[src/rtl/toy_intr_sched_if.sv]
// rtl/toy_intr_sched_if.sv - core-side request/trap handshake bundle for toy_intr_sched
// The scheduler owns the request and status lines; the core owns rdy/clr.
interface toy_intr_sched_if #(
  parameter int NSRC = 7
);
  logic            intr_vld;
  logic [3:0]      intr_op;
  logic            intr_rdy;
  logic            intr_clr;
  logic [NSRC-1:0] intr_pending;
  logic            intr_busy;
  logic            intr_timeout;

  modport master (
    output intr_vld, intr_op, intr_pending, intr_busy, intr_timeout,
    input  intr_rdy, intr_clr
  );

  modport slave (
    input  intr_vld, intr_op, intr_pending, intr_busy, intr_timeout,
    output intr_rdy, intr_clr
  );
endinterface

[src/rtl/toy_intr_sched.sv]
// rtl/toy_intr_sched.sv - fixed-priority interrupt scheduler with valid/ready request and clr rearm
// Optional WAIT_CLR watchdog enabled by defining TOY_INTR_SCHED_TIMEOUT_EN.
module toy_intr_sched #(
  parameter int NSRC           = 7,
  parameter int TIMEOUT_CYCLES = 1024
) (
  input  logic             clk,
  input  logic             rst,
  input  logic             intr_debug_sync,
  input  logic             intr_meip_sync,
  input  logic             intr_msip_sync,
  input  logic             intr_mtip_sync,
  input  logic             intr_seip_sync,
  input  logic             intr_ssip_sync,
  input  logic             intr_stip_sync,
  input  logic [5:0]       src_en,
  input  logic             m_glb_en,
  input  logic             s_glb_en,
  toy_intr_sched_if.master bus
);

  localparam logic [1:0] ST_IDLE     = 2'd0;
  localparam logic [1:0] ST_REQ      = 2'd1;
  localparam logic [1:0] ST_WAIT_CLR = 2'd2;

  logic [1:0]      state_q, state_d;
  logic [NSRC-1:0] pend_q, pend_d;
  logic [NSRC-1:0] pulse, elig, clr_mask;
  logic [2:0]      gnt_q, gnt_d, win_idx;
  logic [3:0]      op_q, op_d, win_op;
  logic            win_any;
  logic            hs;
  logic            timeout;

  assign pulse = {intr_debug_sync, intr_meip_sync, intr_msip_sync, intr_mtip_sync,
                  intr_seip_sync, intr_ssip_sync, intr_stip_sync};

  // Debug is never masked; masked sources keep their pending bits.
  assign elig = {pend_q[6],
                 pend_q[5:3] & src_en[5:3] & {3{m_glb_en}},
                 pend_q[2:0] & src_en[2:0] & {3{s_glb_en}}};

  always_comb begin
    win_any = 1'b1;
    win_idx = 3'd0;
    win_op  = 4'd0;
    if      (elig[6]) begin win_idx = 3'd6; win_op = 4'd15; end
    else if (elig[5]) begin win_idx = 3'd5; win_op = 4'd11; end
    else if (elig[4]) begin win_idx = 3'd4; win_op = 4'd3;  end
    else if (elig[3]) begin win_idx = 3'd3; win_op = 4'd7;  end
    else if (elig[2]) begin win_idx = 3'd2; win_op = 4'd9;  end
    else if (elig[1]) begin win_idx = 3'd1; win_op = 4'd1;  end
    else if (elig[0]) begin win_idx = 3'd0; win_op = 4'd5;  end
    else              win_any = 1'b0;
  end

  assign hs = (state_q == ST_REQ) && bus.intr_rdy;

  // A fresh pulse on the granted bit in the handshake cycle re-sets it.
  always_comb begin
    clr_mask = '0;
    if (hs) clr_mask[gnt_q] = 1'b1;
    pend_d = (pend_q & ~clr_mask) | pulse;
  end

  always_comb begin
    state_d = state_q;
    gnt_d   = gnt_q;
    op_d    = op_q;
    case (state_q)
      ST_IDLE: begin
        if (win_any) begin
          state_d = ST_REQ;
          gnt_d   = win_idx;
          op_d    = win_op;
        end
      end
      ST_REQ:      if (hs) state_d = ST_WAIT_CLR;
      ST_WAIT_CLR: if (bus.intr_clr || timeout) state_d = ST_IDLE;
      default:     state_d = ST_IDLE;
    endcase
  end

`ifdef TOY_INTR_SCHED_TIMEOUT_EN
  localparam int CW = (TIMEOUT_CYCLES > 1) ? $clog2(TIMEOUT_CYCLES) : 1;
  logic [CW-1:0] cnt_q, cnt_d;

  // Counter sits at 0 outside WAIT_CLR, so it starts from 0 on every entry.
  assign cnt_d   = (state_q == ST_WAIT_CLR) ? cnt_q + 1'b1 : '0;
  assign timeout = (state_q == ST_WAIT_CLR) && (cnt_q == CW'(TIMEOUT_CYCLES - 1)) && !bus.intr_clr;

  always_ff @(posedge clk) begin
    if (rst) cnt_q <= '0;
    else     cnt_q <= cnt_d;
  end
`else
  logic unused_timeout_cfg;
  assign unused_timeout_cfg = ^TIMEOUT_CYCLES;
  assign timeout            = 1'b0;
`endif

  always_ff @(posedge clk) begin
    if (rst) begin
      state_q <= ST_IDLE;
      pend_q  <= '0;
      gnt_q   <= 3'd0;
      op_q    <= 4'd0;
    end else begin
      state_q <= state_d;
      pend_q  <= pend_d;
      gnt_q   <= gnt_d;
      op_q    <= op_d;
    end
  end

  assign bus.intr_vld     = (state_q == ST_REQ);
  assign bus.intr_op      = (state_q == ST_REQ) ? op_q : 4'd0;
  assign bus.intr_pending = pend_q;
  assign bus.intr_busy    = (state_q != ST_IDLE);
  assign bus.intr_timeout = timeout;

endmodule

[src/flat_wrapper.sv]
// flat-port wrapper written by rule: the top's interface ports become plain ports
module toy_intr_sched_flat 
#(
  parameter int NSRC           = 7,
  parameter int TIMEOUT_CYCLES = 1024
)
  (clk, rst, intr_debug_sync, intr_meip_sync, intr_msip_sync, intr_mtip_sync, intr_seip_sync, intr_ssip_sync, intr_stip_sync, src_en, m_glb_en, s_glb_en, bus_intr_vld, bus_intr_op, bus_intr_pending, bus_intr_busy, bus_intr_timeout, bus_intr_rdy, bus_intr_clr);
  toy_intr_sched_if #(.NSRC(NSRC)) bus_i ();
  input  logic clk;
  input  logic rst;
  input  logic intr_debug_sync;
  input  logic intr_meip_sync;
  input  logic intr_msip_sync;
  input  logic intr_mtip_sync;
  input  logic intr_seip_sync;
  input  logic intr_ssip_sync;
  input  logic intr_stip_sync;
  input  logic [5:0] src_en;
  input  logic m_glb_en;
  input  logic s_glb_en;
  output wire logic [$bits(bus_i.intr_vld)-1:0] bus_intr_vld;
  output wire logic [$bits(bus_i.intr_op)-1:0] bus_intr_op;
  output wire logic [$bits(bus_i.intr_pending)-1:0] bus_intr_pending;
  output wire logic [$bits(bus_i.intr_busy)-1:0] bus_intr_busy;
  output wire logic [$bits(bus_i.intr_timeout)-1:0] bus_intr_timeout;
  input wire logic [$bits(bus_i.intr_rdy)-1:0] bus_intr_rdy;
  input wire logic [$bits(bus_i.intr_clr)-1:0] bus_intr_clr;
  assign bus_intr_vld = bus_i.intr_vld;
  assign bus_intr_op = bus_i.intr_op;
  assign bus_intr_pending = bus_i.intr_pending;
  assign bus_intr_busy = bus_i.intr_busy;
  assign bus_intr_timeout = bus_i.intr_timeout;
  assign bus_i.intr_rdy = bus_intr_rdy;
  assign bus_i.intr_clr = bus_intr_clr;
  toy_intr_sched #(.NSRC(NSRC), .TIMEOUT_CYCLES(TIMEOUT_CYCLES)) u_core (.clk(clk), .rst(rst), .intr_debug_sync(intr_debug_sync), .intr_meip_sync(intr_meip_sync), .intr_msip_sync(intr_msip_sync), .intr_mtip_sync(intr_mtip_sync), .intr_seip_sync(intr_seip_sync), .intr_ssip_sync(intr_ssip_sync), .intr_stip_sync(intr_stip_sync), .src_en(src_en), .m_glb_en(m_glb_en), .s_glb_en(s_glb_en), .bus(bus_i));
endmodule
[config.mk]
export PLATFORM = asap7
export DESIGN_NAME = toy_intr_sched_flat
export DESIGN_NICKNAME = d
export VERILOG_FILES = /design/src/rtl/toy_intr_sched_if.sv /design/src/rtl/toy_intr_sched.sv /design/src/flat_wrapper.sv
export SDC_FILE = /design/constraint.sdc
export NUM_CORES = 1
export LEC_CHECK = 0
export BUFFER_PORTS_ARGS = -buffer_cell BUFx4_ASAP7_75t_R
export CAP_MARGIN = 20
export CORE_MARGIN = 2.5
export CORE_UTILIZATION = 52
export CORNER = WC
export DETAILED_ROUTE_END_ITERATION = 7
export PLACE_DENSITY = 0.81
export SLEW_MARGIN = 5
export SYNTH_ARGS = -nofsm -noshare
export SYNTH_HDL_FRONTEND = slang
export SYNTH_SLANG_ARGS = --single-unit
[constraint.sdc]
# times in ps, capacitances in fF
create_clock -name clk -period 540 [get_ports clk]
set_clock_uncertainty 5 [all_clocks]
set_input_delay 0 -clock clk [delete_from_list [all_inputs] [get_ports clk]]
set_output_delay 0 -clock clk [all_outputs]
set_load 1 [all_outputs]
[asap7_excerpts/config.mk]
# From asap7/config.mk (excerpt)
# A value set with ?= is a default, which the design's own settings replace.
export DONT_USE_CELLS          = *x1p*_ASAP7* *xp*_ASAP7*
export DONT_USE_CELLS          += SDF* ICG*
export PLACE_DENSITY ?= 0.60
export MIN_ROUTING_LAYER       ?= M2
export MIN_CLK_ROUTING_LAYER   ?= M4
export MAX_ROUTING_LAYER       ?= M7
[asap7_excerpts/tech.lef]
# From asap7/lef/asap7_tech_1x_201209.lef (excerpt)
LAYER M2
  TYPE ROUTING ;
  DIRECTION HORIZONTAL ;
  WIDTH 0.018 ;
  PITCH 0.045 0.036 ;
END M2
LAYER M3
  TYPE ROUTING ;
  DIRECTION VERTICAL ;
  PITCH 0.036 ;
  WIDTH 0.018 ;
END M3
LAYER M4
  TYPE ROUTING ;
  DIRECTION HORIZONTAL ;
  PITCH 0.048 ;
  WIDTH 0.024 ;
END M4
LAYER M5
  TYPE ROUTING ;
  DIRECTION VERTICAL ;
  PITCH 0.048 ;
  WIDTH 0.024 ;
END M5
LAYER M6
  TYPE ROUTING ;
  DIRECTION HORIZONTAL ;
  PITCH 0.064 ;
  WIDTH 0.032 ;
END M6
LAYER M7
  TYPE ROUTING ;
  DIRECTION VERTICAL ;
  PITCH 0.064 ;
  WIDTH 0.032 ;
  TYPE ROUTING ;
  DIRECTION VERTICAL ;
END M7
# From asap7/lef/asap7sc7p5t_28_R_1x_220121a.lef (excerpt)
SITE asap7sc7p5t
  CLASS CORE ;
  SIZE 0.054 BY 0.270 ;
END asap7sc7p5t
[asap7_excerpts/setRC.tcl]
# From asap7/setRC.tcl (excerpt)
# kohm/um and fF/um, for estimates until the routed wires are extracted.
set_layer_rc -layer M2 -resistance 4.62311E-02 -capacitance 1.84542E-01
set_layer_rc -layer M3 -resistance 3.63251E-02 -capacitance 1.53955E-01
set_layer_rc -layer M4 -resistance 2.03083E-02 -capacitance 1.89434E-01
set_layer_rc -layer M5 -resistance 1.93005E-02 -capacitance 1.71593E-01
set_layer_rc -layer M6 -resistance 1.18619E-02 -capacitance 1.76146E-01
set_layer_rc -layer M7 -resistance 1.25311E-02 -capacitance 1.47030E-01
set_wire_rc -signal -resistance 3.23151E-02 -capacitance 1.73323E-01
set_wire_rc -clock -resistance 5.13971E-02 -capacitance 1.44549E-01
[asap7_excerpts/cells.lib]
/* Excerpt of the cell library that the flow read, with its values unchanged. Cells: for some kinds
   of gate, the type with the most instances after synthesis of the first run. It also covers part
   of the worst setup path after layout of the first run. Delay tables are given for some arcs of
   that path, cut to the rows and columns near its slews and loads. Of an arc's conditions, only
   those that set its delay on the path are kept. All files have the units and conditions of the
   first. Other cells, attributes and tables are omitted. */
/* asap7/lib/NLDM/asap7sc7p5t_AO_RVT_SS_nldm_211120.lib.gz */
library (asap7sc7p5t_AO_RVT_SS_nldm_211120) {
  delay_model : table_lookup;
  capacitive_load_unit (1,ff);
  leakage_power_unit : "1pW";
  time_unit : "1ps";
  voltage_unit : "1V";
  nom_temperature : 100;
  nom_voltage : 0.63;
  operating_conditions (PVT_0P63V_100C) {
    process : 1;
    temperature : 100;
    voltage : 0.63;
  }
  lu_table_template (delay_template_7x7_x1) {
    variable_1 : input_net_transition;
    variable_2 : total_output_net_capacitance;
  }
  cell (AO21x1_ASAP7_75t_R) {
    area : 0.08748;
    pin (Y) {
      direction : output;
      function : "(A1 * A2) + (B)";
      timing () {
        related_pin : "B";
        timing_sense : positive_unate;
        timing_type : combinational;
        when : "(!A1 * A2)";
        cell_fall (delay_template_7x7_x1) {
          index_1 ("20, 40");
          index_2 ("0.72, 1.44");
          values ( \
            "34.9007, 39.5338", \
            "39.6074, 44.2429" \
          );
        }
      }
    }
    pin (A1) {
      direction : input;
      capacitance : 0.514506;
    }
    pin (A2) {
      direction : input;
      capacitance : 0.528252;
    }
    pin (B) {
      direction : input;
      capacitance : 0.529141;
    }
  }
  cell (AO33x2_ASAP7_75t_R) {
    area : 0.1458;
    pin (Y) {
      direction : output;
      function : "(A1 * A2 * A3) + (B1 * B2 * B3)";
      timing () {
        related_pin : "B3";
        timing_sense : positive_unate;
        timing_type : combinational;
        when : "(A1 * A2 * !A3 * B1 * B2)";
        cell_fall (delay_template_7x7_x1) {
          index_1 ("20, 40");
          index_2 ("1.44, 2.88, 5.76");
          values ( \
            "65.7306, 72.3679, 82.6857", \
            "71.5746, 78.1977, 88.5069" \
          );
        }
      }
    }
    pin (A1) {
      direction : input;
      capacitance : 0.457158;
    }
    pin (A2) {
      direction : input;
      capacitance : 0.395074;
    }
    pin (A3) {
      direction : input;
      capacitance : 0.428775;
    }
    pin (B1) {
      direction : input;
      capacitance : 0.49015;
    }
    pin (B2) {
      direction : input;
      capacitance : 0.432394;
    }
    pin (B3) {
      direction : input;
      capacitance : 0.453133;
    }
  }
  cell (AOI21x1_ASAP7_75t_R) {
    area : 0.11664;
    leakage_power () {
      value : 1808.77;
    }
    pin (Y) {
      direction : output;
      function : "(!A1 * !B) + (!A2 * !B)";
    }
    pin (A1) {
      direction : input;
      capacitance : 1.02945;
    }
    pin (A2) {
      direction : input;
      capacitance : 0.885352;
    }
    pin (B) {
      direction : input;
      capacitance : 1.06635;
    }
  }
}
/* asap7/lib/NLDM/asap7sc7p5t_INVBUF_RVT_SS_nldm_220122.lib.gz */
library (asap7sc7p5t_INVBUF_RVT_SS_nldm_211120) {
  lu_table_template (delay_template_7x7_x1) {
    variable_1 : input_net_transition;
    variable_2 : total_output_net_capacitance;
  }
  cell (INVx1_ASAP7_75t_R) {
    area : 0.04374;
    leakage_power () {
      value : 707.158;
    }
    pin (Y) {
      direction : output;
      function : "!A";
    }
    pin (A) {
      direction : input;
      capacitance : 0.578766;
    }
  }
  cell (INVx3_ASAP7_75t_R) {
    area : 0.0729;
    pin (Y) {
      direction : output;
      function : "!A";
      timing () {
        related_pin : "A";
        timing_sense : negative_unate;
        timing_type : combinational;
        cell_fall (delay_template_7x7_x1) {
          index_1 ("40, 80");
          index_2 ("1.44, 2.88");
          values ( \
            "14.9617, 19.5175", \
            "19.9924, 26.2912" \
          );
        }
      }
    }
    pin (A) {
      direction : input;
      capacitance : 1.64217;
    }
  }
}
/* asap7/lib/NLDM/asap7sc7p5t_OA_RVT_SS_nldm_211120.lib.gz */
library (asap7sc7p5t_OA_RVT_SS_nldm_211120) {
  lu_table_template (delay_template_7x7_x1) {
    variable_1 : input_net_transition;
    variable_2 : total_output_net_capacitance;
  }
  cell (OA211x2_ASAP7_75t_R) {
    area : 0.11664;
    pin (Y) {
      direction : output;
      function : "(A1 * B * C) + (A2 * B * C)";
      timing () {
        related_pin : "A2";
        timing_sense : positive_unate;
        timing_type : combinational;
        cell_fall (delay_template_7x7_x1) {
          index_1 ("10, 20, 40");
          index_2 ("1.44, 2.88");
          values ( \
            "50.0065, 56.1222", \
            "52.4528, 58.554", \
            "58.2497, 64.3504" \
          );
        }
      }
    }
    pin (A1) {
      direction : input;
      capacitance : 0.452518;
    }
    pin (A2) {
      direction : input;
      capacitance : 0.481403;
    }
    pin (B) {
      direction : input;
      capacitance : 0.364942;
    }
    pin (C) {
      direction : input;
      capacitance : 0.375156;
    }
  }
  cell (OA21x2_ASAP7_75t_R) {
    area : 0.10206;
    leakage_power () {
      value : 2495.68;
    }
    pin (Y) {
      direction : output;
      function : "(A1 * B) + (A2 * B)";
      timing () {
        related_pin : "A2";
        timing_sense : positive_unate;
        timing_type : combinational;
        cell_fall (delay_template_7x7_x1) {
          index_1 ("10, 20, 40, 80");
          index_2 ("2.88, 5.76");
          values ( \
            "42.8057, 51.4947", \
            "45.5464, 54.2292", \
            "51.7218, 60.1648", \
            "62.3002, 71.2346" \
          );
        }
      }
    }
    pin (A1) {
      direction : input;
      capacitance : 0.513005;
    }
    pin (A2) {
      direction : input;
      capacitance : 0.542924;
    }
    pin (B) {
      direction : input;
      capacitance : 0.531608;
    }
  }
}
/* asap7/lib/NLDM/asap7sc7p5t_SEQ_RVT_SS_nldm_220123.lib */
library (asap7sc7p5t_SEQ_RVT_SS_nldm_220123) {
  lu_table_template (delay_template_7x7) {
    variable_1 : input_net_transition;
    variable_2 : total_output_net_capacitance;
  }
  cell (DFFHQNx1_ASAP7_75t_R) {
    area : 0.2916;
    leakage_power () {
      value : 3148.24;
    }
    pin (QN) {
      direction : output;
      function : "IQN";
      timing () {
        related_pin : "CLK";
        timing_sense : non_unate;
        timing_type : rising_edge;
        cell_rise (delay_template_7x7) {
          index_1 ("20, 40, 80");
          index_2 ("2.88, 5.76");
          values ( \
            "94.5251, 115.641", \
            "101.323, 122.435", \
            "111.686, 132.8" \
          );
        }
      }
    }
    pin (CLK) {
      direction : input;
      capacitance : 0.446638;
    }
    pin (D) {
      direction : input;
      capacitance : 0.524726;
    }
    ff (IQN,IQNN) {
      clocked_on : "CLK";
      next_state : "!D";
    }
  }
}
# Cells and area after synthesis of the first run, for the excerpt's cell types

Cells by type:

| cell             | number | area (µm²) |
|---|---|---|
| DFFHQNx1         | 16     | 4.666 |
| AOI21x1          | 13     | 1.516 |
| OA21x2           | 11     | 1.123 |
| INVx1            | 11     | 0.481 |
| AO21x1           | 4      | 0.350 |
| OA211x2          | 3      | 0.350 |
| AO33x2           | 2      | 0.292 |
| INVx3            | 1      | 0.073 |
| other types (18) | 51     | 4.957 |
| total            | 112    | 13.807 |

# Slew, load and delay along the final worst setup path of the first run

Extracted parasitics: loads include the wires, and delays are computed at the effective capacitance, not at the whole load.

Kind: flip-flop to flip-flop
Launch clock arrival: 66.4 ps

Arc by arc:

| cell     | pins      | edges        | wire delay to the input (ps) | slew at the input (ps) | load (fF) | arc delay (ps) | output arrival (ps) |
|---|---|---|---|---|---|---|---|
| DFFHQNx1 | CLK -> QN | rise -> rise | 0.0                          | 45.1                   | 3.28      | 105.5          | 171.8 |
| INVx3    | A -> Y    | rise -> fall | 0.2                          | 65.2                   | 2.19      | 21.0           | 193.0 |
| AO33x2   | B3 -> Y   | fall -> fall | 0.2                          | 22.6                   | 2.60      | 71.7           | 264.9 |
| AO21x1   | B -> Y    | fall -> fall | 0.1                          | 30.8                   | 1.23      | 40.7           | 305.7 |
| OA21x2   | A2 -> Y   | fall -> fall | 0.1                          | 20.3                   | 5.23      | 52.4           | 358.2 |
| OA211x2  | A2 -> Y   | fall -> fall | 0.7                          | 37.9                   | 0.66      | 54.3           | 413.2 |

Arrival: 413.3 ps
Required time: 597.8 ps
Setup slack: 184.6 ps

==> impl_results.md, run 1 <==
* Fraction of layout instances using a drive strength above 1 at 0.534
* Slew @ Worst Pin at 130 ps
* Diodes inserted at 0
* Wirelength per Cell at 1.80 microns
* Largest family of logic cells by synthesized area: compound AO/OA/AOI/OAI gates
* Arrival time of the worst setup path at 413 ps
* Pre-Repair DR Iteration Count at 4
* Cells along the critical path: INVx3 > AO33x2 > AO21x1 > OA21x2 > OA211x2
* Detail Placement HPWL at 283 microns
* Path type of the worst min-delay path: in2reg
* Depth of the CTS H-tree at 1
* Clock latency at the later pin of the worst-skew pair at 66 ps
* Warnings from Yosys at 1
* Post-synthesis share of cell area spent on full adders, half adders and majority gates at 0
* TritonCTS clock tree: done
* Post-CTS clock slew at the launch and capture registers of the worst setup and hold paths at 45 ps
* M3 Wirelength at 165 microns
* Antenna violation net count after detailed routing at 0
* Portion of the post-synthesis area used by sequential elements at 0.338
* Slew Viols, Final at 0
* Worst max-slew margin expressed relative to the limit at 0.594
* Horizontal die dimension at 10.2 microns
* Syn-to-layout area delta at 39.5%
* Category of the critical setup timing path: reg2reg
* Pre-CTS setup slack at 197 ps
* Setup-violating endpoint count in the final report at 0
* GR Util All Layers at 0.0420
* Power density over the cells at 4130 nW/um^2
* Maximum cell stage delay along the critical path at 105 ps
* Post-Synthesis Mean Instance Area at 0.123 sq um
* Cell type contributing the most total cell area after synthesis: DFFHQNx1_ASAP7_75t_R
* Outcome: completed
* Synth Net Count at 131
* Ports at 33
* Via count of the first global-routing pass at 1,143
* Port Buffer Count at 31
* Number of buffer and inverter instances along the worst setup path at 1
* Critical path fanouts, max at 6
* Initial cell density of the core at 0.560
* Slack of the worst reg-to-reg path at 185 ps
* Number of cells on the worst reg-to-reg path at 5
* Total clock buffers created by CTS at 3
* Fin crit share at 0.658
* Smallest setup slack after layout at 185 ps
* Via count at 1,241
* Endpoint of the worst register-to-register path: u_core.gnt_q[2]$_SDFFE_PP0P_
* Total core area at 24.7 sq um
* Global placer's final weighted congestion at 0.465
* IR Drop Worst-Case VDD at 1900 uV
* Synthesized-area fraction occupied by ao, oa, aoi and oai cells at 0.333
* Clock period minus worst slack at 355 ps
* Slowest-stage cell, CP: DFFHQNx1_ASAP7_75t_R
* Static leakage power at 0.236 uW
* Height of the die at 10.2 microns
* Wl on M2 at 112 microns
* Die area at 103 sq um
* Worst hold path cell count at 4
* Final Hold Viols at 0
* M4 WL post-DR at 42 microns
* Pwr Total at 79.6 uW
* DRC violation total after the first TritonRoute iteration at 18
* Via-to-Cell Ratio at 6.24
* Share of synthesized cell area in and, or, nand and nor gates at 0.214
* Count of cell types in the netlist at 26
* Hold Path Sink: u_core.op_q[3]$_SDFFE_PP0P_
* Hold Startpoint: src_en[5]
* Crit Reg-Reg Startpoint: u_core.bus.intr_pending[1]$_SDFF_PP0_
* Critical path data required time at 598 ps
* Flip-flop and latch count after synthesis at 16
* Top cell family by delay on the critical path: compound AO/OA/AOI/OAI gates
* Site Rows at 18
* Post-layout net count at 183
* Gate count after technology mapping at 112
* Kind of end point of the critical path: register
* Worst-case clock buffer depth at 2
* Accumulated negative setup slack at 0 ps
* Routed WL at 358 microns
* GRT overflow at 0
* Max Freq at 2810 MHz
* Pin count of the biggest net entering global routing at 13
* Netlist Area Pre-Place at 13.8 sq um
* Number of maximum-capacitance constraint violations at 0
* Top cells by area in the synthesized netlist: DFFHQNx1_ASAP7_75t_R, AOI21x1_ASAP7_75t_R, OA21x2_ASAP7_75t_R, AND3x1_ASAP7_75t_R, INVx1_ASAP7_75t_R
* Xor-xnor portion of the synthesized cell area at 0
* Area share of the leading cell type in the synthesized netlist at 0.338
* Remaining design rule violation count at 0
* Wire length of the first global-routing pass at 540 microns
* Root Buffer: BUFx2_ASAP7_75t_R
* Sinks on Clock Net at 16
* Setup repair after global routing missed its margin: false
* CP Launch Type: register
==> cells by family after synthesis <==
family | Yosys count
compound gates | 40
flops | 16
other cells | 1
buf+inv | 23
simple gates | 32
==> synthesized netlist by cell type <==
master	number
BUFx6f_ASAP7_75t_R	3
BUFx2_ASAP7_75t_R	2
BUFx5_ASAP7_75t_R	1
AO21x2_ASAP7_75t_R	1
NOR3x1_ASAP7_75t_R	2
AO22x1_ASAP7_75t_R	1
OR3x1_ASAP7_75t_R	4
OA211x2_ASAP7_75t_R	3
INVx1_ASAP7_75t_R	11
AO22x2_ASAP7_75t_R	1
AOI22x1_ASAP7_75t_R	3
INVx2_ASAP7_75t_R	5
AO33x2_ASAP7_75t_R	2
TIELOx1_ASAP7_75t_R	1
NAND2x1_ASAP7_75t_R	5
DFFHQNx1_ASAP7_75t_R	16
AO221x1_ASAP7_75t_R	1
INVx3_ASAP7_75t_R	1
OA21x2_ASAP7_75t_R	11
OR4x1_ASAP7_75t_R	1
AOI21x1_ASAP7_75t_R	13
AO21x1_ASAP7_75t_R	4
AND3x1_ASAP7_75t_R	9
AND2x2_ASAP7_75t_R	3
NOR2x1_ASAP7_75t_R	5
OR2x2_ASAP7_75t_R	3
==> worst max-delay path by stage <==
| stage | slack [ps] | from | cells past startpoint | to |
|---|---|---|---|---|
| floorplan | 180 | u_core.bus.intr_pending[1]$_SDFF_PP0_ | 6 | u_core.gnt_q[2]$_SDFFE_PP0P_ |
| global placement | 202 | u_core.bus.intr_pending[1]$_SDFF_PP0_ | 5 | u_core.op_q[1]$_SDFFE_PP0P_ |
| detailed placement | 197 | u_core.bus.intr_pending[1]$_SDFF_PP0_ | 5 | u_core.gnt_q[2]$_SDFFE_PP0P_ |
| CTS | 190 | u_core.bus.intr_pending[1]$_SDFF_PP0_ | 5 | u_core.gnt_q[2]$_SDFFE_PP0P_ |
| global route | 178 | u_core.bus.intr_pending[1]$_SDFF_PP0_ | 5 | u_core.op_q[1]$_SDFFE_PP0P_ |
| finish | 185 | u_core.bus.intr_pending[1]$_SDFF_PP0_ | 5 | u_core.gnt_q[2]$_SDFFE_PP0P_ |
==> cell type report <==
| class | count | area [sq um] |
|---|---|---|
| Inverter | 17 | 0.846 |
| Tap cell | 36 | 1.05 |
| Timing Repair Buffer | 53 | 4.77 |
| Tie cell | 1 | 0.0437 |
| Sequential cell | 16 | 4.67 |
| Multi-Input combinational cell | 72 | 7.55 |
| Clock buffer | 4 | 0.335 |
| Fill cell | 120 | 5.41 |
==> through the flow <==
step,instances,instance area [sq um],util,hold WS (ps)
after detailed placement,173,17.3,0.702,30.6
after global placement,173,17.3,0.702,29.7
after floorplan,112,13.8,-,7.16
after CTS,198,19.2,0.778,1.19
final,199,19.3,0.781,7.43
after global routing,199,19.3,0.781,3.71
==> worst reg2reg max path: cells and delay by family, from the launching register on <==
kind,cells,stage delay [ps]
flops,1,105
buf+inv,1,21
compound gates,4,220
==> report_power, final <==
| group | leakage [uW] | internal [uW] | switching (uW) |
|---|---|---|---|
| clock | 0.00471 | 7.07 | 8.81 |
| combinational | 0.185 | 15.4 | 13.2 |
| sequential | 0.0462 | 32.1 | 2.80 |
==> sequential cells by signal, summed over array words and instances (netlist names) <==
name	count
u_core.state_q	2
u_core.bus.intr_pending	7
u_core.gnt_q	3
u_core.op_q	4
==> cell usage in the layout, fill, tap and decap left out, drive strengths merged <==
cell,n
AND3,9
NOR3,2
OR3,4
OR2,3
AO21,5
AOI22,3
OR4,1
AO221,1
OA21,11
AO33,2
AND2,3
AOI21,13
TIELO,1
BUF,57
OA211,3
NOR2,5
AO22,2
INV,17
NAND2,5
DFFHQN,16
==> per-layer routing <==
layer,up-vias,share of wire,GRT usage
M1,485,-,-
M2,632,0.31,0.0744
M3,94,0.46,0.0820
M4,30,0.12,0.0235
M5,0,0.11,0.0266
M6,0,0,0
M7,-,0,0
==> timing repair <==
| item | CTS | global route |
|---|---|---|
| setup buffers | 0 | 0 |
| hold buffers | 21 | 1 |
| resized for setup | 0 | 0 |
| setup endpoints to repair | 0 | 0 |
| endpoints found under the hold margin | 13 | 1 |
Note: power is estimated with default switching activity, not from simulation.
==> run 2: changes to the inputs <==
- CORE_UTILIZATION: 52 -> 46
- PLACE_DENSITY: 0.81 -> 0.76
- clock period: 540 -> 310 ps (I/O delays scaled with it)
==> impl_results.md, run 2 (synthesized netlist as in run 1, its figures left out) <==
* Height of the die at 10.5 microns (+3.2%)
* Sinks on Clock Net at 16 (unchanged)
* Worst max-slew margin expressed relative to the limit at 0.758 (+0.164)
* Total clock buffers created by CTS at 3 (unchanged)
* Worst Hold Margin at -0.457 ps (-7.88 ps)
* Horizontal die dimension at 10.5 microns (+3.2%)
* Cells along the critical path: INVx3 > AO33x2 > AO21x1 > OA21x2 > OA211x2
* Fraction of layout instances using a drive strength above 1 at 0.603 (+0.0695)
* Site Rows at 19 (+1)
* Pwr Total at 145 uW (+83%)
* Remaining design rule violation count at 0 (unchanged)
* Top cell family by delay on the critical path: compound AO/OA/AOI/OAI gates
* Ports at 33 (unchanged)
* TritonCTS clock tree: done
* CP Launch Type: register
* Smallest setup slack after layout at -21.6 ps (-206 ps)
* Detail Placement HPWL at 307 microns (+8.5%)
* Max Freq at 3020 MHz (+7.2%)
* GRT overflow at 0 (unchanged)
* Most common cell after layout, fill and taps aside: BUFx2_ASAP7_75t_R
* Die area at 110 sq um (+6.5%)
* Pin count of the biggest net entering global routing at 10 (-3)
* Category of the critical setup timing path: reg2reg
* Number of flip-flops in the largest register at 7 (unchanged)
* Pre-Repair DR Iteration Count at 3 (-1)
* Path type of the worst min-delay path: in2reg
* Setup repair after global routing missed its margin: true
* Critical path data required time at 369 ps (-229 ps)
* Post-CTS clock slew at the launch and capture registers of the worst setup and hold paths at 46 ps (about the same)
* Wire length of the first global-routing pass at 583 microns (+8.0%)
* Power density over the cells at 6890 nW/um^2 (+67%)
* Global placer's final weighted congestion at 0.456 (-2.0%)
* Via count at 1,299 (+4.7%)
* Accumulated negative setup slack at -98.8 ps (-98.8 ps)
* Syn-to-layout area delta at 52.8%
* Static leakage power at 0.267 uW (+13%)
* IR Drop Worst-Case VDD at 3560 uV (+87%)
* Antenna violation net count after detailed routing at 0 (unchanged)
* Worst-case clock buffer depth at 2 (unchanged)
* Port Buffer Count at 31 (unchanged)
* Via-to-Cell Ratio at 5.85 (-6.2%)
* Slew @ Worst Pin at 77.5 ps (-52.4 ps)
* Via count of the first global-routing pass at 1,237 (+8.2%)
* Outcome: finished, violations left
* Root Buffer: BUFx2_ASAP7_75t_R
* Critical path fanouts, max at 6 (unchanged)
* Wirelength per Cell at 1.68 microns (-6.9%)
* M3 Wirelength at 183 microns (+11%)
* M4 WL post-DR at 33 microns (-21%)
* Total core area at 27.7 sq um (+12%)
* Setup-violating endpoint count in the final report at 6 (+6)
* Maximum cell stage delay along the critical path at 98 ps (-7 ps)
* Initial cell density of the core at 0.498 (-0.0613)
* GR Util All Layers at 0.0414 (-0.000617)
* Pre-CTS setup slack at -14.9 ps (-212 ps)
* Non-filler cells, final at 222 (+12%)
* Clock latency at the later pin of the worst-skew pair at 66 ps (about the same)
* Slew Viols, Final at 0 (unchanged)
* Arrival time of the worst setup path at 391 ps (-23 ps)
* Violated checks: hold timing, setup timing
* Kind of end point of the critical path: register
* Number of maximum-capacitance constraint violations at 0 (unchanged)
* Number of buffer and inverter instances along the worst setup path at 1 (unchanged)
* Slowest-stage cell, CP: DFFHQNx1_ASAP7_75t_R
* Most frequent cells in the layout: BUFx2_ASAP7_75t_R, BUFx4_ASAP7_75t_R, DFFHQNx1_ASAP7_75t_R
* Fin crit share at 1.07 (+0.411)
* Clock period minus worst slack at 332 ps (-23.9 ps)
* Placed Cells incl. Taps at 195 (+13%)
* Routed WL at 372 microns (+3.9%)
* DRC violation total after the first TritonRoute iteration at 22 (+4)
* Post-layout net count at 204 (+11%)
* Wl on M2 at 128 microns (+14%)
* Final Hold Viols at 1 (+1)
* Diodes inserted at 0 (unchanged)
* Depth of the CTS H-tree at 1 (unchanged)
run 2: cell types whose count changed in the layout (fill, tap and decap cells not counted), moves of 2 or more:
cell,delta
BUFx4_ASAP7_75t_R,-2
BUFx3_ASAP7_75t_R,+5
BUFx4f_ASAP7_75t_R,+2
BUFx2_ASAP7_75t_R,+16
run 2: worst paths after layout:
path	start	to	slack, ps	depth (start not counted)
setup / recovery	u_core.bus.intr_pending[1]$_SDFF_PP0_	u_core.op_q[1]$_SDFFE_PP0P_	-22	5
setup reg to reg	u_core.bus.intr_pending[1]$_SDFF_PP0_	u_core.op_q[1]$_SDFFE_PP0P_	-22	5
hold / removal	m_glb_en	u_core.gnt_q[1]$_SDFFE_PP0P_	-0.5	4
hold reg to reg	u_core.op_q[0]$_SDFFE_PP0P_	u_core.op_q[0]$_SDFFE_PP0P_	96	2
run 2: layout make-up:
type | count | area, sq um
clock buffer | 4 | 0.335
fill | 142 | 6.60
inverter | 17 | 0.846
multi-input combinational | 72 | 7.70
sequential | 16 | 4.67
tap | 38 | 1.11
tie | 1 | 0.0437
timing repair buffer | 74 | 6.40
run 2: where the power goes:
group	switching (uW)	total, uW	leakage (uW)	internal [uW]
combinational	25.1	57.1	0.216	31.7
clock	15.7	28.1	0.00471	12.3
sequential	4.31	60.2	0.0462	55.8
run 2: tightest hold or removal path: stages:
cell                 delay [ps]
BUFx4_ASAP7_75t_R            36
NAND2x1_ASAP7_75t_R          25
AOI21x1_ASAP7_75t_R          20
AOI22x1_ASAP7_75t_R          15
run 2: routing by layer:
metal  global-route usage  vias to the layer above  part of all wire
M7                      0                        -                 0
M1                      -                      527                 -
M4                 0.0185                       31             0.089
M6                      0                        0                 0
M5                 0.0162                        0             0.073
M3                 0.0876                       85              0.49
M2                 0.0779                      656              0.34
run 2: metrics by stage:
| step | utilization | area (sq um) |
|---|---|---|
| after global placement | 0.681 | 18.9 |
| after global routing | 0.762 | 21.1 |
| after CTS | 0.754 | 20.9 |
| after floorplan | - | 13.8 |
| after detailed placement | 0.681 | 18.9 |
| final | 0.762 | 21.1 |
run 2: timing repair:
item / CTS / global route
endpoints found under the hold margin: 14 / 0
pin swaps: 3 / 3
resized for setup: 3 / 5
setup endpoints to repair: 9 / 10
setup buffers: 1 / 2
hold buffers: 20 / 0
==> run 3: changes to the inputs <==
- HOLD_SLACK_MARGIN: default -> 3.0
==> impl_results.md, run 3 (synthesized netlist as in run 1, its figures left out) <==
* Syn-to-layout area delta at 53.9%
* Clock latency at the later pin of the worst-skew pair at 66 ps (about the same)
* IR Drop Worst-Case VDD at 3560 uV (about the same)
* Wire length of the first global-routing pass at 587 microns (+0.69%)
* Setup repair after global routing missed its margin: true
* Crit Reg-Reg Startpoint: u_core.bus.intr_pending[1]$_SDFF_PP0_
* Root Buffer: BUFx2_ASAP7_75t_R
* Power density over the cells at 6860 nW/um^2 (-0.46%)
* DRC violation total after the first TritonRoute iteration at 25 (+14%)
* Remaining design rule violation count at 0 (unchanged)
* Kind of end point of the critical path: register
* Critical path fanouts, max at 6 (unchanged)
* CP Launch Type: register
* Wirelength per Cell at 1.66 microns (-1.2%)
* Max Freq at 3010 MHz (about the same)
* Site Rows at 19 (unchanged)
* Slack of the worst reg-to-reg path at -22 ps (about the same)
* Height of the die at 10.5 microns (unchanged)
* Critical Path Start: u_core.bus.intr_pending[1]$_SDFF_PP0_
* Clock period minus worst slack at 332 ps (+0.295 ps)
* Cells along the critical path: INVx3 > AO33x2 > AO21x1 > OA21x2 > OA211x2
* Wl on M2 at 126 microns (-1.6%)
* Outcome: finished, violations left
* Routed WL at 371 microns (-0.27%)
* Placed Cells incl. Taps at 195 (unchanged)
* GR Util All Layers at 0.0415 (+0.000187)
* Post-CTS clock slew at the launch and capture registers of the worst setup and hold paths at 46 ps (about the same)
* Endpoint of the worst register-to-register path: u_core.op_q[1]$_SDFFE_PP0P_
* Depth of the CTS H-tree at 1 (unchanged)
* Non-filler cells, final at 224 (+0.90%)
* Critical path data required time at 369 ps (about the same)
* Worst max-slew margin expressed relative to the limit at 0.758 (about the same)
* Setup-violating endpoint count in the final report at 6 (unchanged)
* Capture point of the worst path: u_core.op_q[1]$_SDFFE_PP0P_
* Pre-Repair DR Iteration Count at 3 (unchanged)
* Fraction of layout instances using a drive strength above 1 at 0.608 (+0.00427)
* Horizontal die dimension at 10.5 microns (unchanged)
* Worst-case clock buffer depth at 2 (unchanged)
* Via count of the first global-routing pass at 1,249 (+0.97%)
* Global placer's final weighted congestion at 0.456 (unchanged)
* Total clock buffers created by CTS at 3 (unchanged)
* Number of buffer and inverter instances along the worst setup path at 1 (unchanged)
* GRT overflow at 0 (unchanged)
* Most frequent cells in the layout: BUFx2_ASAP7_75t_R, BUFx4_ASAP7_75t_R, DFFHQNx1_ASAP7_75t_R
* Antenna violation net count after detailed routing at 0 (unchanged)
* Port Buffer Count at 31 (unchanged)
* Via count at 1,299 (unchanged)
* Diodes inserted at 0 (unchanged)
* Via-to-Cell Ratio at 5.80 (-0.89%)
* Number of maximum-capacitance constraint violations at 0 (unchanged)
* Number of cells on the worst reg-to-reg path at 5 (unchanged)
* Ports at 33 (unchanged)
* Critical Path Stages at 5 (unchanged)
* M3 Wirelength at 182 microns (-0.55%)
* Violated checks: setup timing
* Pin count of the biggest net entering global routing at 10 (unchanged)
* Category of the critical setup timing path: reg2reg
* TritonCTS clock tree: done
* Fin crit share at 1.07 (about the same)
* Core Util, Final at 0.767 (+0.00526)
* Number of flip-flops in the largest register at 7 (unchanged)
* Static leakage power at 0.269 uW (+0.71%)
* Slowest-stage cell, CP: DFFHQNx1_ASAP7_75t_R
* Post-layout net count at 206 (+0.98%)
* Arrival time of the worst setup path at 391 ps (about the same)
* Maximum cell stage delay along the critical path at 98 ps (about the same)
* Top cell family by delay on the critical path: compound AO/OA/AOI/OAI gates
* M4 WL post-DR at 36 microns (+9.1%)
* Total core area at 27.7 sq um (unchanged)
* Initial cell density of the core at 0.498 (unchanged)
* Most common cell after layout, fill and taps aside: BUFx2_ASAP7_75t_R
* Smallest setup slack after layout at -21.9 ps (-0.295 ps)
* Final Hold Viols at 0 (-1)
* Path type of the worst min-delay path: in2reg
* Slew Viols, Final at 0 (unchanged)
* Detail Placement HPWL at 307 microns (unchanged)
* Sinks on Clock Net at 16 (unchanged)
* Die area at 110 sq um (unchanged)
* Slew @ Worst Pin at 77.5 ps (-0.00450 ps)
==> run 3: power by group <==
| group | internal (uW) | leakage (uW) | switching [uW] | total [uW] |
|---|---|---|---|---|
| sequential | 55.8 | 0.0462 | 4.31 | 60.2 |
| combinational | 32.0 | 0.218 | 25.2 | 57.4 |
| clock | 12.3 | 0.00471 | 15.7 | 28.1 |
| total | 100 | 0.269 | 45.2 | 146 |
==> run 3: worst reg2reg max path: stages, from the launching register on <==
cell	delay, ps
DFFHQNx1_ASAP7_75t_R	98
INVx3_ASAP7_75t_R	15
AO33x2_ASAP7_75t_R	65
AO21x1_ASAP7_75t_R	41
OA21x2_ASAP7_75t_R	52
OA211x2_ASAP7_75t_R	54
==> run 3: area by class of cell <==
cell class              instances  area (sq um)
flip-flops and latches         16          4.67
well taps                      38          1.11
multi-input cells              72          7.70
fillers                       142          6.46
inverters                      17         0.846
clock buffers                   4         0.335
tie cells                       1        0.0437
repair buffers                 76          6.55
==> run 3: worst min path at each step <==
stage	slack (ps)	to	from	depth (start not counted)
final	8	u_core.op_q[3]$_SDFFE_PP0P_	src_en[5]	4
after CTS	11	u_core.op_q[3]$_SDFFE_PP0P_	src_en[5]	4
after floorplan	7	u_core.state_q[0]$_SDFFE_PP0P_	bus_intr_rdy	2
after detailed placement	31	u_core.state_q[1]$_SDFFE_PP0P_	rst	2
after global routing	11	u_core.op_q[3]$_SDFFE_PP0P_	src_en[5]	4
after global placement	30	u_core.state_q[1]$_SDFFE_PP0P_	rst	2
==> run 3: through the flow <==
step	instance area (sq um)	total power, uW	setup TNS, ps	hold WS, ps	setup WS (ps)
final	21.2	146	-100	8.17	-21.9
after global routing	21.2	150	-149	10.7	-27.0
after CTS	21.0	144	-99.3	10.6	-21.9
after detailed placement	18.9	114	-54.2	30.7	-14.9
after global placement	18.9	113	-31.1	29.6	-10.8
after floorplan	13.8	96.6	-118	7.16	-43.8
==> run 3: routing by layer <==
layer | part of all wire | up-vias | track usage
M3 | 0.49 | 80 | 0.0879
M2 | 0.34 | 659 | 0.0779
M1 | - | 531 | -
M6 | 0 | 0 | 0
M5 | 0.070 | 0 | 0.0162
M4 | 0.097 | 29 | 0.0193
M7 | 0 | - | 0
==> run 3: timing repair <==
| item | 4_1_cts | 5_1_grt |
|---|---|---|
| endpoints found under the setup margin | 9 | 10 |
| endpoints found under the hold margin | 14 | 0 |
| gates resized for setup | 3 | 5 |
| pin swaps | 3 | 3 |
| hold buffers | 22 | 0 |
| setup buffers | 1 | 2 |
